## src/rtl/shift_seq.sv

```systemverilog
// shift_seq: multi-cycle shift sequencer wrapped around the 8-bit selectable
// shifter (4x74153 shift stage). A working register feeds the shifter. The
// sequencer captures the shifter output once per clock until the requested
// number of single-bit steps is done. This gives an N-bit shift, rotate or
// arithmetic shift, N = 0..7, under a START/BUSY/DONE handshake.
//
// Ports:
//   CLK              rising-edge clock
//   RST_bar          asynchronous active-low reset
//   START            request pulse, sampled only in IDLE
//   DIR              0 = left (shifter op 2'b10), 1 = right (shifter op 2'b11)
//   INTERP[1:0]      fill select: 00 zero, 01 one, 10 VALUE_IN[0], 11 VALUE_IN[7]
//   COUNT[2:0]       number of single-bit steps, 0..7
//   LOAD_VALUE[7:0]  operand, latched on an accepted START
//   SHIFT_OP_SEL     to shifter OP_SEL (2'b01 = pass-through)
//   SHIFT_INTERP_SEL to shifter INTERP_SEL
//   SHIFT_VALUE      working register, to shifter VALUE_IN
//   SHIFT_RESULT     from shifter VALUE_OUT (combinational)
//   RESULT           equals the working register
//   BUSY             high in SHIFT and DONE
//   DONE             one-cycle completion strobe
//   CARRY            (only with SHIFT_SEQ_CARRY_EN) last bit shifted out
//
// Build option: define SHIFT_SEQ_CARRY_EN to add the CARRY output and its logic.
//
// DELAY_RISE / DELAY_FALL are kept so this block can be parameterised like the
// TTL models. In this synthesizable view the registered outputs have no delay.

module shift_seq #(
    parameter int DELAY_RISE = 0,
    parameter int DELAY_FALL = 0
) (
    input  logic       CLK,
    input  logic       RST_bar,
    input  logic       START,
    input  logic       DIR,
    input  logic [1:0] INTERP,
    input  logic [2:0] COUNT,
    input  logic [7:0] LOAD_VALUE,
    output logic [1:0] SHIFT_OP_SEL,
    output logic [1:0] SHIFT_INTERP_SEL,
    output logic [7:0] SHIFT_VALUE,
    input  logic [7:0] SHIFT_RESULT,
    output logic [7:0] RESULT,
    output logic       BUSY,
    output logic       DONE
`ifdef SHIFT_SEQ_CARRY_EN
    ,
    output logic       CARRY
`endif
);

    typedef enum logic [1:0] {
        ST_IDLE,
        ST_SHIFT,
        ST_DONE
    } state_t;

    state_t     state;
    state_t     state_next;
    logic [7:0] work_reg;
    logic [2:0] step_cnt;
    logic       dir_q;
    logic [1:0] interp_q;

    // Negative delays have no meaning for the propagation-delay parameters.
    if (DELAY_RISE < 0 || DELAY_FALL < 0) begin : g_bad_delay
        $error("shift_seq: DELAY_RISE and DELAY_FALL must be non-negative");
    end

    // State register.
    always_ff @(posedge CLK or negedge RST_bar) begin
        if (!RST_bar) begin
            state <= ST_IDLE;
        end else begin
            state <= state_next;
        end
    end

    // Next-state and handshake/shifter-control outputs.
    // The shifter is held in pass-through except while actually stepping.
    // As a result, SHIFT_RESULT mirrors the register in IDLE and DONE.
    always_comb begin
        state_next   = state;
        SHIFT_OP_SEL = 2'b01;
        BUSY         = 1'b0;
        DONE         = 1'b0;
        case (state)
            ST_IDLE: begin
                if (START) begin
                    state_next = (COUNT == 3'd0) ? ST_DONE : ST_SHIFT;
                end
            end
            ST_SHIFT: begin
                SHIFT_OP_SEL = {1'b1, dir_q};
                BUSY         = 1'b1;
                // A counter of 1 means this edge performs the final capture.
                if (step_cnt <= 3'd1) begin
                    state_next = ST_DONE;
                end
            end
            ST_DONE: begin
                BUSY       = 1'b1;
                DONE       = 1'b1;
                state_next = ST_IDLE;
            end
            default: begin
                state_next = ST_IDLE;
            end
        endcase
    end

    // Working register, step counter and latched operation parameters.
    // Parameters change only on an accepted START.
    // This keeps SHIFT_INTERP_SEL static outside a running operation.
    // The counter only decrements while non-zero, so it can never wrap.
    always_ff @(posedge CLK or negedge RST_bar) begin
        if (!RST_bar) begin
            work_reg <= 8'h00;
            step_cnt <= 3'd0;
            dir_q    <= 1'b0;
            interp_q <= 2'b00;
        end else begin
            case (state)
                ST_IDLE: begin
                    if (START) begin
                        work_reg <= LOAD_VALUE;
                        step_cnt <= COUNT;
                        dir_q    <= DIR;
                        interp_q <= INTERP;
                    end
                end
                ST_SHIFT: begin
                    work_reg <= SHIFT_RESULT;
                    if (step_cnt != 3'd0) begin
                        step_cnt <= step_cnt - 3'd1;
                    end
                end
                default: begin
                end
            endcase
        end
    end

`ifdef SHIFT_SEQ_CARRY_EN
    // Carry records the bit leaving the register on each step.
    // It then holds until the next accepted START.
    always_ff @(posedge CLK or negedge RST_bar) begin
        if (!RST_bar) begin
            CARRY <= 1'b0;
        end else if (state == ST_IDLE && START) begin
            CARRY <= 1'b0;
        end else if (state == ST_SHIFT) begin
            CARRY <= dir_q ? work_reg[0] : work_reg[7];
        end
    end
`endif

    assign SHIFT_INTERP_SEL = interp_q;
    assign SHIFT_VALUE      = work_reg;
    assign RESULT           = work_reg;

endmodule
```

## config.mk

```make
export PLATFORM = asap7
export DESIGN_NAME = shift_seq
export DESIGN_NICKNAME = d
export VERILOG_FILES = /design/src/rtl/shift_seq.sv
export SDC_FILE = /design/constraint.sdc
export NUM_CORES = 1
export LEC_CHECK = 0
export ABC_AREA = 1
export BUFFER_PORTS_ARGS = -buffer_cell BUFx2_ASAP7_75t_R
export CAP_MARGIN = 5
export CORE_MARGIN = 2.5
export CORE_UTILIZATION = 49
export CORNER = TC
export CTS_CLUSTER_SIZE = 40
export DETAILED_ROUTE_END_ITERATION = 10
export HOLD_SLACK_MARGIN = 2.0
export PLACE_DENSITY = 0.81
export REMOVE_ABC_BUFFERS = 1
export SLEW_MARGIN = 20
export SYNTH_ARGS = -nofsm -noshare
export SYNTH_HDL_FRONTEND = slang
export SYNTH_SLANG_ARGS = --single-unit
```

## constraint.sdc

```tcl
# times in ps, capacitances in fF
create_clock -name CLK -period 236 [get_ports CLK]
set_input_delay 11.8 -clock CLK [delete_from_list [all_inputs] [get_ports CLK]]
set_output_delay 11.8 -clock CLK [all_outputs]
set_load 1 [all_outputs]
```

-- Yosys cells after proc, flatten, opt, wreduce, memory -nomap -nowiden
Index checks and enable logic that the tools add are counted.
- multipliers: 0
- equality and inequality tests: 5
- shift-type cells: 0
- bitwise logic cells: 0
- $add $sub $neg: 1
- reductions and logical operators: 9
- div/mod/pow operators: 0
- muxes and demuxes: 12
- order comparisons: 1
- operators with widths (cell ; number):
    $pmux W8 S2 ; 1
    $mux W2 ; 4
    $mux W8 ; 1
    $mux W3 ; 2
    $ne A2 B2 Y1 const B ; 3
    $pmux W3 S2 ; 1
    $reduce_and A2 Y1 ; 3
    $pmux W2 S2 ; 1
    $le A3 B1 Y1 const B ; 1
    $logic_not A3 Y1 ; 1
    $reduce_and A3 Y1 ; 1
    $reduce_bool A3 Y1 ; 1
    $sub A3 B1 Y3 const B ; 1
    $eq A2 B1 Y1 const B ; 1
    $eq A2 B2 Y1 const B ; 1
    $logic_not A2 Y1 ; 1
    $mux W1 ; 2
    $reduce_bool A2 Y1 ; 1
    $reduce_or A2 Y1 ; 1
- latch bits: 0
- register bits after elaboration: 16
- bits in writable memories: 0
- output and inout port bits: 22
- logic and storage cells: 33
- input port bits: 25
- memory bits (read-only): 0
- memories kept: 0

-- Depth between registers and ports, before layout
Gate-level depths: netlist of run 1.
- word-level depth: 4
- mapped depth: 7
- mapped depth without buffers: 6

-- Worst setup path before layout of run 1
OpenSTA, ideal clock, no wires.
- path type: reg-to-reg
- from: reg state[1]
- to: reg step_cnt[2]
- slack: 17.3 ps
- buffers on the path: 1
- setup time: 21.2 ps
- cell stages (with the launch flop): 6
- data required time: 214.8 ps
- clock period less this slack: 218.7 ps
- arrival time: 197.5 ps
- cells stage by stage: DFFASRHQNx1 -> NAND2x2 -> INVx4 -> BUFx12f -> OR3x1 -> NAND2x2
- longest elaborated chain between the ends: 3
- elaborated cells between the ends (all ways): 7
- those cells by class: eq/ne: 3; mux: 1; reduce/logical: 3
- RTL lines (element ; line ; RTL):
    start, declared ; 59 ; state_t state;
    start signal, assigned ; 76 ; state <= state_next;
    $eq A2 B1 Y1 or $logic_not A2 Y1 (tied branches) ; 124 ; case (state)
    $ne A2 B2 Y1 (no line) or $reduce_bool A2 Y1 (tied branches) ; n/a ;
    $reduce_and A3 Y1 (no line) ; n/a ;
    end signal, assigned ; 136 ; step_cnt <= step_cnt - 3'd1;
    end, declared ; 62 ; logic [2:0] step_cnt;
Several ways; a longest one is shown, not always the timed one.
A chain may end at the register's enable or synchronous reset.

-- Final worst setup path of run 1
- from: reg state[0]
- to: out BUSY
- longest elaborated chain between the ends: 3
- elaborated cells between the ends (all ways): 4
- those cells by class: eq/ne: 2; mux: 1; reduce/logical: 1
- RTL lines (element ; line ; RTL):
    $eq A2 B1 Y1 or $eq A2 B2 Y1 (tied branches) ; 88 ; case (state)
    $reduce_or A2 Y1 (no line) * ; n/a ;
    $mux W1 * ; 88 ;
    end, declared ; 45 ; output logic BUSY,
Mark *: on every way between the ends. The rest lies on a longest branch, timed or not.

==> results.tsv, run 1 <==
stage	metric	value	unit
detailed_routing	via_per_inst	5.313	
critical_path	crit_family	flip-flops	
critical_path	setup.worst_path.end	BUSY	
final_layout	regArea	6.065	µm²
pwr	p_leak	14.64	nW
cts	clockBufferDepth	2	
die	num_io_pins	47	
cts	path_clk_slew	27	ps
final_layout	area_delta_synth_final	45.89	%
critical_path	slowest_delay	73	ps
worst_hold_path	holdPathStages	4	
detailed_routing	routed_wl	405	µm
detailed_routing	drt-initial-drc-count	15	
critical_path	reg2reg_to	RESULT[1]	
critical_path	cp-end-kind	output pin	
final_layout	utilization	77.47	%
timing	timing.hold.ws	5.069	ps
detailed_routing	m2_length	116	µm
critical_path	path_depth	5	
detailed_routing	wl_m3	203	µm
synthesis	yosys.area_share.simple	22.60	%
final_layout	multi_input_area	6.648	µm²
critical_path	path_max_fanout	5	
critical_path	cp.arrival	214	ps
critical_path	path_cells	INVx3, NAND2x2, INVx4, OR2x2, BUFx2	
critical_path	path_buf_inv	3	
final_layout	diodes	0	
placed_design	dp.cells	201	
cts	cts_buffers	3	
global_routing	grt_max_degree	17	
cts	root_buffer	BUFx2	
global_routing	grt_pass1_vias	1254	
run_status	outcome	complete, no violations	
timing	rsz0062_at_grt	false	
global_routing	grt.overflow.total	0	
worst_hold_path	hp-class	input port to flip-flop	
detailed_routing	vias	1238	
final_layout	fin_cells	233	
synthesis	synth-xor-area-share	1.090	%
flow_run	max_cap_violations	0	
critical_path	r2r_setup_slack	11	ps
synthesis	syn_area_per_cell	0.1325	µm²
cts	cts.sinks	16	
cts	postCtsResizedCells	0	
critical_path	path_class	flip-flop to output pin	
detailed_routing	routedWlPerCell	1.738	µm
synthesis	syn_area	14.71	µm²
cts	htree_levels	1	
critical_path	cp-start-kind	flip-flop	
critical_path	critPathSlowestCell	DFFASRHQNx1	
critical_path	r2r_cells	6	
final_layout	drive_above_1_share	52.31	%
timing	drv_slew	0	
timing	tightest_slew	96.41	ps
timing	slew_headroom	69.87	%
pwr	power_density	28070	mW/mm²
synthesis	yosys_warnings	1	
synthesis	synth_fa_ha_area_share	0	%
synthesis	yosysUniqueCellTypes	21	
die	rows	19	
timing	fin_crit	226.3	ps
cts	cts_tree	done	
placed_design	gp_congestion	0.4827	
final_layout	final_area	21.46	µm²
timing	fin_worst_skew	3.157	ps
synthesis	synth_compound_area_share	21.51	%
die	die_area	109.8	µm²
die	core_area	27.70	µm²
placed_design	placed_area	18.95	µm²
critical_path	critPathRequiredTime	224	ps
critical_path	startpoint	state[0]	
timing	finalCritPeriodShare	95.89	%
detailed_routing	firstDrtPassIters	2	
synthesis	netlist_instances	111	
die	die_h	10.48	µm
synthesis	synth_comb_area_leader	simple AND/OR/NAND/NOR gates	
synthesis	synth.ff_latch_count	16	
detailed_routing	final_antenna_net_count	0	
global_routing	grt_pass1_wl	654	µm
placed_design	pre_cts_slack	16.21	ps
detailed_routing	wl_m4	57	µm
detailed_routing	drc_errors	0	
global_routing	track_usage	4.698	%
timing	finalSetupViolations	0	
timing	layout_setup_ws	9.707	ps
die	die_w	10.48	µm
cts	clock_latency	43	ps
final_layout	final_net_count	222	
synthesis	ys_seq_area_share	41.23	%
die	initial_core_util	53.10	%
placed_design	io_buffers	46	
final_layout	final.fill_count	142	
timing	fmax	4419	MHz
timing	hold_viol_final	0	
critical_path	r2r_start	state[0]	
pwr	ir_drop	14.27	mV
placed_design	hpwl	315.1	µm
## per-layer routing
| metal | part of all wire, % | global-route usage [%] | vias up |
|---|---|---|---|
| M7 | 0 | 0 | - |
| M6 | 0 | 0 | 0 |
| M5 | 6.7 | 1.763 | 0 |
| M4 | 14 | 3.343 | 27 |
| M3 | 50 | 9.942 | 84 |
| M2 | 29 | 7.886 | 638 |
| M1 | - | - | 489 |
## worst register-to-register path: cells and delay by family (launching register included)
family | cells | stage delay [ps]
DFF | 1 | 73
buffers and inverters | 2 | 55
AOI/OAI and AO/OA | 2 | 44
and+or+nand+nor | 2 | 40
## how the worst min path moves through the flow
stage,to,from
floorplan,RESULT[0],RST_bar
detailed placement,RESULT[6],RST_bar
global placement,RESULT[7],RST_bar
finish,RESULT[1],LOAD_VALUE[1]
CTS,RESULT[1],LOAD_VALUE[1]
global route,dir_q,DIR
## Yosys cell counts
cell / instances / share of area [%]
XOR2x2: 1 / 1.1
BUFx6f: 1 / 0.99
BUFx12f: 1 / 1.8
OAI21x1: 13 / 10
INVx1: 15 / 4.5
NAND2x1: 24 / 14
NAND2x2: 2 / 2.0
AO21x1: 1 / 0.59
NOR2x1: 1 / 0.59
NOR3x1: 1 / 1.1
OR2x2: 3 / 1.8
BUFx2: 10 / 5.0
NAND3x1: 1 / 1.1
OR3x1: 2 / 1.2
OA21x2: 13 / 9.0
AND3x1: 1 / 0.59
INVx4: 1 / 0.59
AOI21x1: 2 / 1.6
INVx3: 1 / 0.50
TIEHIx1: 1 / 0.30
DFFASRHQNx1: 16 / 41
## registers in the layout, summed over array words and instances, names as in the netlist
register          cells
SHIFT_INTERP_SEL      2
state                 2
RESULT                8
dir_q                 1
step_cnt              3
## power breakdown
group          leakage (nW)  total [W]  internal, W  switching (W)
combinational          11.6   0.000392     0.000195       0.000198
clock                 0.205  0.0000371    0.0000132      0.0000239
sequential             2.84   0.000173     0.000142      0.0000309
## layout by cell type, fill, tap and decap left out
cell         count
BUFx2           74
NAND2x1         24
XOR2x2           1
BUFx6f           2
OR3x1            2
NOR3x1           1
OR2x2            3
INVx1           15
AO21x1           1
NOR2x1           1
INVx4            1
NAND3x1          1
AND3x1           1
INVx3            1
DFFASRHQNx1     16
OAI21x1         13
AOI21x1          2
NAND2x2          2
OA21x2          13
BUFx3            5
TIEHIx1         16
## cell type report
type                    instances  area share [%]
well taps                      38           5.163
tie cells                      16           3.261
inverters                      17           3.804
repair buffers                 78           27.51
multi-input cells              65           30.98
clock buffers                   3           1.019
flip-flops and latches         16           28.26
## cell families (layout without fill, tap and decap cells)
group,count (synthesis),count (layout)
AND/OR/NAND/NOR,35,35
AO/OA/AOI/OAI,29,29
buffers and inverters,29,98
flip-flops,16,16
other,1,16
XOR/XNOR,1,1
## metrics by stage
stage                     total power, W  TNS [ps]
after floorplan                0.0004228    -4.924
after global placement         0.0005311         0
after detailed placement       0.0005381         0
after CTS                      0.0006054         0
after global routing           0.0006307         0
final                          0.0006025         0
## timing repair
item | in CTS | in global routing
setup buffers | 4 | 0
hold buffers | 24 | 1
setup endpoints to repair | 1 | 0
hold endpoints to repair | 29 | 1
No activity file was read; power rests on OpenSTA's default activity.
==> run 2, diff against run 1 <==
Settings changed: CORE_UTILIZATION 49 to 53, PLACE_DENSITY 0.81 to 0.86.
Clock period 236 ps to 285 ps, I/O delays scaled along.
==> run 2 against run 1 <==
Setup slack gained 27 ps. Die area shrank 4.0%. Flip-flop and latch count is the same. Combinational power shrank 18%. Hold slack gained 1.6 ps. Via count shrank 0.65%. Clock-buffer cell count grew 1. Critical path depth shrank 1. Sequential share of layout area grew 0.35 points. Power shrank 15%. Global-route usage shrank 0.33 points. Critical path type unchanged. Highest routed layer unchanged.
==> results.tsv, run 2 (same netlist as run 1, synthesis figures left out) <==
stage	metric	value	unit	change
placed_design	io_buffers	46		unchanged
timing	finalSetupTns	0	ps	unchanged
pwr	p_switching	0.0002081	W	-18%
timing	fmax	4020	MHz	
final_layout	mostFrequentLayoutCells	BUFx2, NAND2x1, DFFASRHQNx1, TIEHIx1, INVx1		
global_routing	grt_max_degree	17		unchanged
final_layout	area_delta_synth_final	44.11	%	
detailed_routing	routed_wl	388	µm	-4.2%
detailed_routing	via_per_inst	5.371		+1.1%
critical_path	cp-start-kind	flip-flop		
critical_path	path_buf_inv	2		-1
die	die_area	105.4	µm²	-4.0%
cts	clock_latency	45	ps	+2 ps
die	die_h	10.27	µm	-2.0%
cts	root_buffer	BUFx2		
timing	finalCritPeriodShare	87.29	%	
detailed_routing	routedWlPerCell	1.694	µm	-2.5%
run_status	outcome	complete, no violations		
cts	cts_buffers	3		unchanged
pwr	seqPwrFrac	28.2	%	-0.5 points
timing	fin_crit	248.8	ps	
final_layout	final_common_cell	BUFx2		
timing	fin_worst_skew	4.638	ps	+1.481 ps
critical_path	path_cells	NAND2x2, INVx4, OR2x2, BUFx2		
pwr	power_density	24030	mW/mm²	-14%
placed_design	gp_congestion	0.4725		-2.1%
critical_path	cp-end-kind	output pin		
critical_path	path_max_fanout	12		+7
detailed_routing	firstDrtPassIters	2		unchanged
global_routing	grt_pass1_vias	1201		-4.2%
detailed_routing	wl_m3	174	µm	-14%
critical_path	cp.arrival	235	ps	+20 ps
final_layout	diodes	0		unchanged
placed_design	hpwl	297	µm	-5.7%
cts	path_clk_slew	27	ps	about the same
worst_hold_path	hp-class	input port to flip-flop		
cts	cts.sinks	16		unchanged
global_routing	grt_pass1_wl	587	µm	-10%
detailed_routing	drc_errors	0		unchanged
final_layout	final_net_count	219		-1.4%
timing	tightest_slew	95.71	ps	-0.7038 ps
critical_path	critPathSlowestCell	DFFASRHQNx1		
pwr	p_leak	14.34	nW	-2.0%
global_routing	grt.overflow.total	0		unchanged
critical_path	crit_family	flip-flops		
critical_path	r2r_cells	5		-1
detailed_routing	m2_length	129	µm	+11%
global_routing	track_usage	4.364	%	-0.33 points
timing	finalSetupViolations	0		unchanged
critical_path	slowest_delay	84	ps	+11 ps
detailed_routing	wl_m4	38	µm	-33%
die	rows	18		-1
pwr	p_int	0.0003014	W	-14%
final_layout	drive_above_1_share	51.81	%	-0.49 points
critical_path	path_depth	4		-1
timing	rsz0062_at_grt	false		
cts	htree_levels	1		unchanged
pwr	totalPowerFinal	0.0005095	W	-15%
die	initial_core_util	58.39	%	+5.3 points
pwr	ir_drop	11.60	mV	-19%
cts	cts_tree	done		
cts	postCtsResizedCells	0		unchanged
detailed_routing	final_antenna_net_count	0		unchanged
flow_run	max_cap_violations	0		unchanged
pwr	netSwitchingFraction	40.85	%	-1.0 points
die	num_io_pins	47		unchanged
critical_path	path_class	flip-flop to output pin		
detailed_routing	vias	1230		-0.65%
die	die_w	10.27	µm	-2.0%
pwr	combPwrFrac	63.1	%	-2.0 points
timing	drv_slew	0		unchanged
worst_hold_path	holdPathStages	3		-1
timing	hold_viol_final	0		unchanged
cts	clockBufferDepth	2		unchanged
detailed_routing	drt-initial-drc-count	20		+5
critical_path	critPathRequiredTime	271	ps	+47 ps
timing	slew_headroom	70.09	%	+0.22 points
final_layout	largest_reg_flops	8		unchanged
die	core_area	25.19	µm²	-9.1%
pwr	p_clk_share	8.7	%	+2.5 points
## run 2: cell count changes in the layout (fill, tap and decap cells not counted)
cell    before  now
BUFx6f       2    0
BUFx3        5    4
BUFx8        0    1
## run 2: layout make-up
cell class | count | area (µm²)
inverters | 17 | 0.8165
tie cells | 16 | 0.6998
flip-flops and latches | 16 | 6.065
multi-input cells | 65 | 6.648
repair buffers | 75 | 5.526
fillers | 124 | 3.995
well taps | 36 | 1.050
clock buffers | 4 | 0.3937
## run 2: final timing paths
path / start / to / slack, ps
min in group asynchronous: RST_bar / RESULT[1] / 16
min: INTERP[0] / SHIFT_INTERP_SEL[0] / 7
max in group asynchronous: RST_bar / step_cnt[0] / 244
max: state[1] / BUSY / 36
max reg2reg: state[1] / RESULT[2] / 45
min reg2reg: SHIFT_INTERP_SEL[1] / SHIFT_INTERP_SEL[1] / 70
## run 2: through the flow
| stage | hold slack (ps) | area [µm²] | utilization (%) | instances | setup slack, ps |
|---|---|---|---|---|---|
| 6_report | 6.633 | 21.20 | 84.14 | 229 | 36.23 |
| 5_1_grt | 2.314 | 21.20 | 84.14 | 229 | 22.74 |
| 4_1_cts | 2.773 | 20.86 | 82.81 | 225 | 9.161 |
| 3_5_place_dp | 24.89 | 18.72 | 74.31 | 197 | 43.22 |
| 3_3_place_gp | 24.63 | 18.72 | 74.31 | 197 | 47.53 |
| 2_1_floorplan | -6.913 | 14.23 | - | 114 | 44.08 |
## run 2: repair_timing
item	in CTS	in global routing
setup endpoints to repair	0	1
setup buffers	0	3
endpoints found under the hold margin	29	1
hold buffers	24	1
## run 2: tightest hold or removal path, delay by kind of cell
kind                   cells  cell delay [ps]
buffers and inverters      2               32
AOI/OAI and AO/OA          1               22
## run 2: power groups by stage
stage               Clock [W]  Sequential (W)  Combinational (W)
global placement            0        0.000145           0.000287
floorplan                   0        0.000143           0.000207
CTS                 0.0000445        0.000144           0.000314
finish              0.0000443        0.000143           0.000322
detailed placement          0        0.000146           0.000291
global route        0.0000472        0.000146           0.000339
## run 2: per-layer routing
metal / part of all wire [%] / GRT usage [%]
M3: 45 / 7.944
M2: 33 / 7.539
M5: 12 / 3.665
M4: 9.8 / 2.517
M6: 0 / 0
M7: 0 / 0
==> run 3, diff against run 2 <==
Settings changed: ABC_AREA 1 to unset, CORE_UTILIZATION 53 to 52.
==> run 3 against run 2 <==
Synthesized cell count decreased by 3.6%. Critical path type unchanged. Highest routed layer unchanged. Clock power decreased by 31%. Sequential share of layout area increased by 3.9 points. Wire length decreased by 4.4%. Combinational power decreased by 15%. Hold slack got worse by 2.9 ps. Critical path depth increased by 1.
==> results.tsv, run 3 <==
stage	metric	value	unit	change
synthesis	syn_area_per_cell	0.1282	µm²	-3.2%
cts	cts_tree	done		
die	core_area	24.67	µm²	-2.1%
synthesis	synth_top_area_share	44.21	%	+3.0 points
critical_path	crit_family	flip-flops		
flow_run	max_cap_violations	0		unchanged
cts	cts_buffers	3		unchanged
critical_path	path_depth	5		+1
placed_design	io_buffers	46		unchanged
synthesis	ys.flop_type	DFFASRHQNx1		
timing	drv_slew	0		unchanged
detailed_routing	vias	1151		-6.4%
timing	fin_crit	257.3	ps	+8.579 ps
cts	root_buffer	BUFx2		
global_routing	grt.overflow.total	0		unchanged
die	initial_core_util	55.62	%	-2.8 points
pwr	totalPowerFinal	0.0004569	W	-10%
synthesis	ys_seq_area_share	44.21	%	+3.0 points
cts	cts.sinks	16		unchanged
worst_hold_path	hp-class	input port to async pin		
detailed_routing	wl_m3	158	µm	-9.2%
final_layout	final.fill_count	124		unchanged
detailed_routing	routedWlPerCell	1.828	µm	+7.9%
final_layout	area_delta_synth_final	36.02	%	
timing	finalSetupViolations	0		unchanged
cts	clockBufferDepth	2		unchanged
timing	slew_headroom	77.64	%	+7.5 points
critical_path	path_buf_inv	3		+1
timing	layout_setup_ws	27.65	ps	-8.579 ps
synthesis	synth_common_cells	DFFASRHQNx1, AO21x1, NAND2x1, OA21x2		
die	rows	18		unchanged
critical_path	slowest_delay	78	ps	-6 ps
detailed_routing	final_antenna_net_count	0		unchanged
timing	rsz0062_at_grt	false		
die	num_io_pins	47		unchanged
pwr	ir_drop	10.45	mV	-9.9%
global_routing	grt_max_degree	17		unchanged
die	die_w	10.14	µm	-1.3%
synthesis	netlist_instances	107		-3.6%
detailed_routing	m2_length	122	µm	-5.4%
detailed_routing	via_per_inst	5.670		+5.6%
detailed_routing	drc_errors	0		unchanged
detailed_routing	top_layer_used	M5		
final_layout	largest_reg_flops	8		unchanged
critical_path	critPathRequiredTime	271	ps	about the same
critical_path	cp.arrival	243	ps	+9 ps
synthesis	yosysUniqueCellTypes	17		-19%
timing	finalCritPeriodShare	90.30	%	+3.0 points
critical_path	path_class	flip-flop to output pin		
cts	clock_latency	43	ps	-2 ps
final_layout	mostFrequentLayoutCells	BUFx2, DFFASRHQNx1, TIEHIx1		
die	die_area	102.7	µm²	-2.6%
global_routing	grt_pass1_wl	573	µm	-2.4%
critical_path	cp-end-kind	output pin		
critical_path	cp-start-kind	flip-flop		
detailed_routing	drt-initial-drc-count	15		-25%
synthesis	synthTopCellsByArea	DFFASRHQNx1, OA21x2, AO21x1, NAND2x1, AND3x1		
synthesis	syn_area	13.72	µm²	-6.7%
timing	fin_worst_skew	2.866	ps	-1.772 ps
synthesis	synth.ff_latch_count	16		unchanged
critical_path	path_max_fanout	13		+1
detailed_routing	firstDrtPassIters	4		+2
global_routing	grt_pass1_vias	1152		-4.1%
run_status	outcome	complete, no violations		
synthesis	yosysMostFrequentCell	DFFASRHQNx1		
final_layout	final_net_count	194		-11%
pwr	power_density	24480	mW/mm²	+1.9%
detailed_routing	routed_wl	371	µm	-4.4%
timing	fmax	3886	MHz	-3.3%
synthesis	async_reset_ff_share	100.0	%	unchanged
placed_design	gp_congestion	0.4907		+3.9%
critical_path	path_cells	INVx3, NAND2x1, INVx2, OR2x2, BUFx2		
timing	tightest_slew	71.55	ps	-24.16 ps
final_layout	drive_above_1_share	44.91	%	-6.9 points
timing	hold_viol_final	0		unchanged
placed_design	pre_cts_slack	53.06	ps	+9.842 ps
global_routing	track_usage	4.483	%	+0.12 points
cts	path_clk_slew	27	ps	about the same
placed_design	hpwl	309.9	µm	+4.3%
die	die_h	10.14	µm	-1.3%
final_layout	final_common_cell	BUFx2		
pwr	p_leak	12.24	nW	-15%
timing	finalSetupTns	0	ps	unchanged
cts	htree_levels	1		unchanged
detailed_routing	wl_m4	60	µm	+58%
critical_path	r2r_cells	5		unchanged
critical_path	critPathSlowestCell	DFFASRHQNx1		
synthesis	synth_area_leader_cell	DFFASRHQNx1		
final_layout	diodes	0		unchanged
synthesis	yosys_warnings	1		unchanged
[run 3: cell types whose count changed in the layout (fill, tap and decap cells not counted), moves of 4 or more]
cell     change
AND3x1      +10
AO21x1      +12
BUFx2       -18
NAND2x1     -11
NOR2x1       +4
OAI21x1     -11
[run 3: worst paths after layout]
check                         endpoint  slack, ps   startpoint
max                               BUSY         28     state[0]
min reg2reg                step_cnt[1]         62  step_cnt[1]
min in group CLK                 dir_q          6          DIR
max in group asynchronous  step_cnt[2]        259      RST_bar
max reg2reg                  RESULT[6]         47     state[0]
min                          RESULT[4]          4      RST_bar
[run 3: what timing repair did]
action,4_1_cts,5_1_grt
endpoints found under the hold margin,21,0
resized for setup,0,0
setup buffers,0,0
hold buffers,7,0
setup endpoints to repair,0,0
[run 3: cells by family after synthesis]
group                  count (synthesis)  synth area share, %
AOI/OAI and AO/OA                     31                22.42
and+or+nand+nor                       31                19.77
buffers and inverters                 28                13.28
DFF                                   16                44.21
other                                  1               0.3188
[run 3: worst reg2reg max path, stage by stage, from the launching register on]
cell and delay, ps:
DFFASRHQNx1 80, INVx3 32, OAI21x1 35, BUFx6f 37
NAND2x1 14, OA21x2 24
[run 3: per-layer routing]
metal | up-vias | GRT usage (%)
M4 | 25 | 3.128
M6 | 0 | 0
M2 | 586 | 8.805
M7 | - | 0
M3 | 96 | 7.988
M5 | 0 | 2.230
M1 | 444 | -
[run 3: power by group]
| part | leakage (nW) | switching (W) | total, W | internal [W] |
|---|---|---|---|---|
| combinational | 9.20 | 0.000129 | 0.000273 | 0.000144 |
| clock | 0.205 | 0.0000196 | 0.0000305 | 0.0000110 |
| sequential | 2.84 | 0.0000346 | 0.000153 | 0.000118 |
| total | 12.2 | 0.000183 | 0.000457 | 0.000274 |
[run 3: final cells by class]
class	instances	area (µm²)	share of cell area, %
multi-input cells	62	5.788	31.02
flip-flops and latches	16	6.065	32.50
well taps	36	1.050	5.625
clock buffers	3	0.2187	1.172
inverters	14	0.6561	3.516
repair buffers	56	4.184	22.42
tie cells	16	0.6998	3.750
[run 3: metrics by stage]
step	utilization, %	hold WS (ps)	instances	cell area, µm²
CTS	75.65	4.235	203	18.66
detailed placement	72.70	24.63	193	17.93
global placement	72.70	24.63	193	17.93
finish	75.65	3.738	203	18.66
global route	75.65	3.418	203	18.66
floorplan	-	-6.913	108	13.21
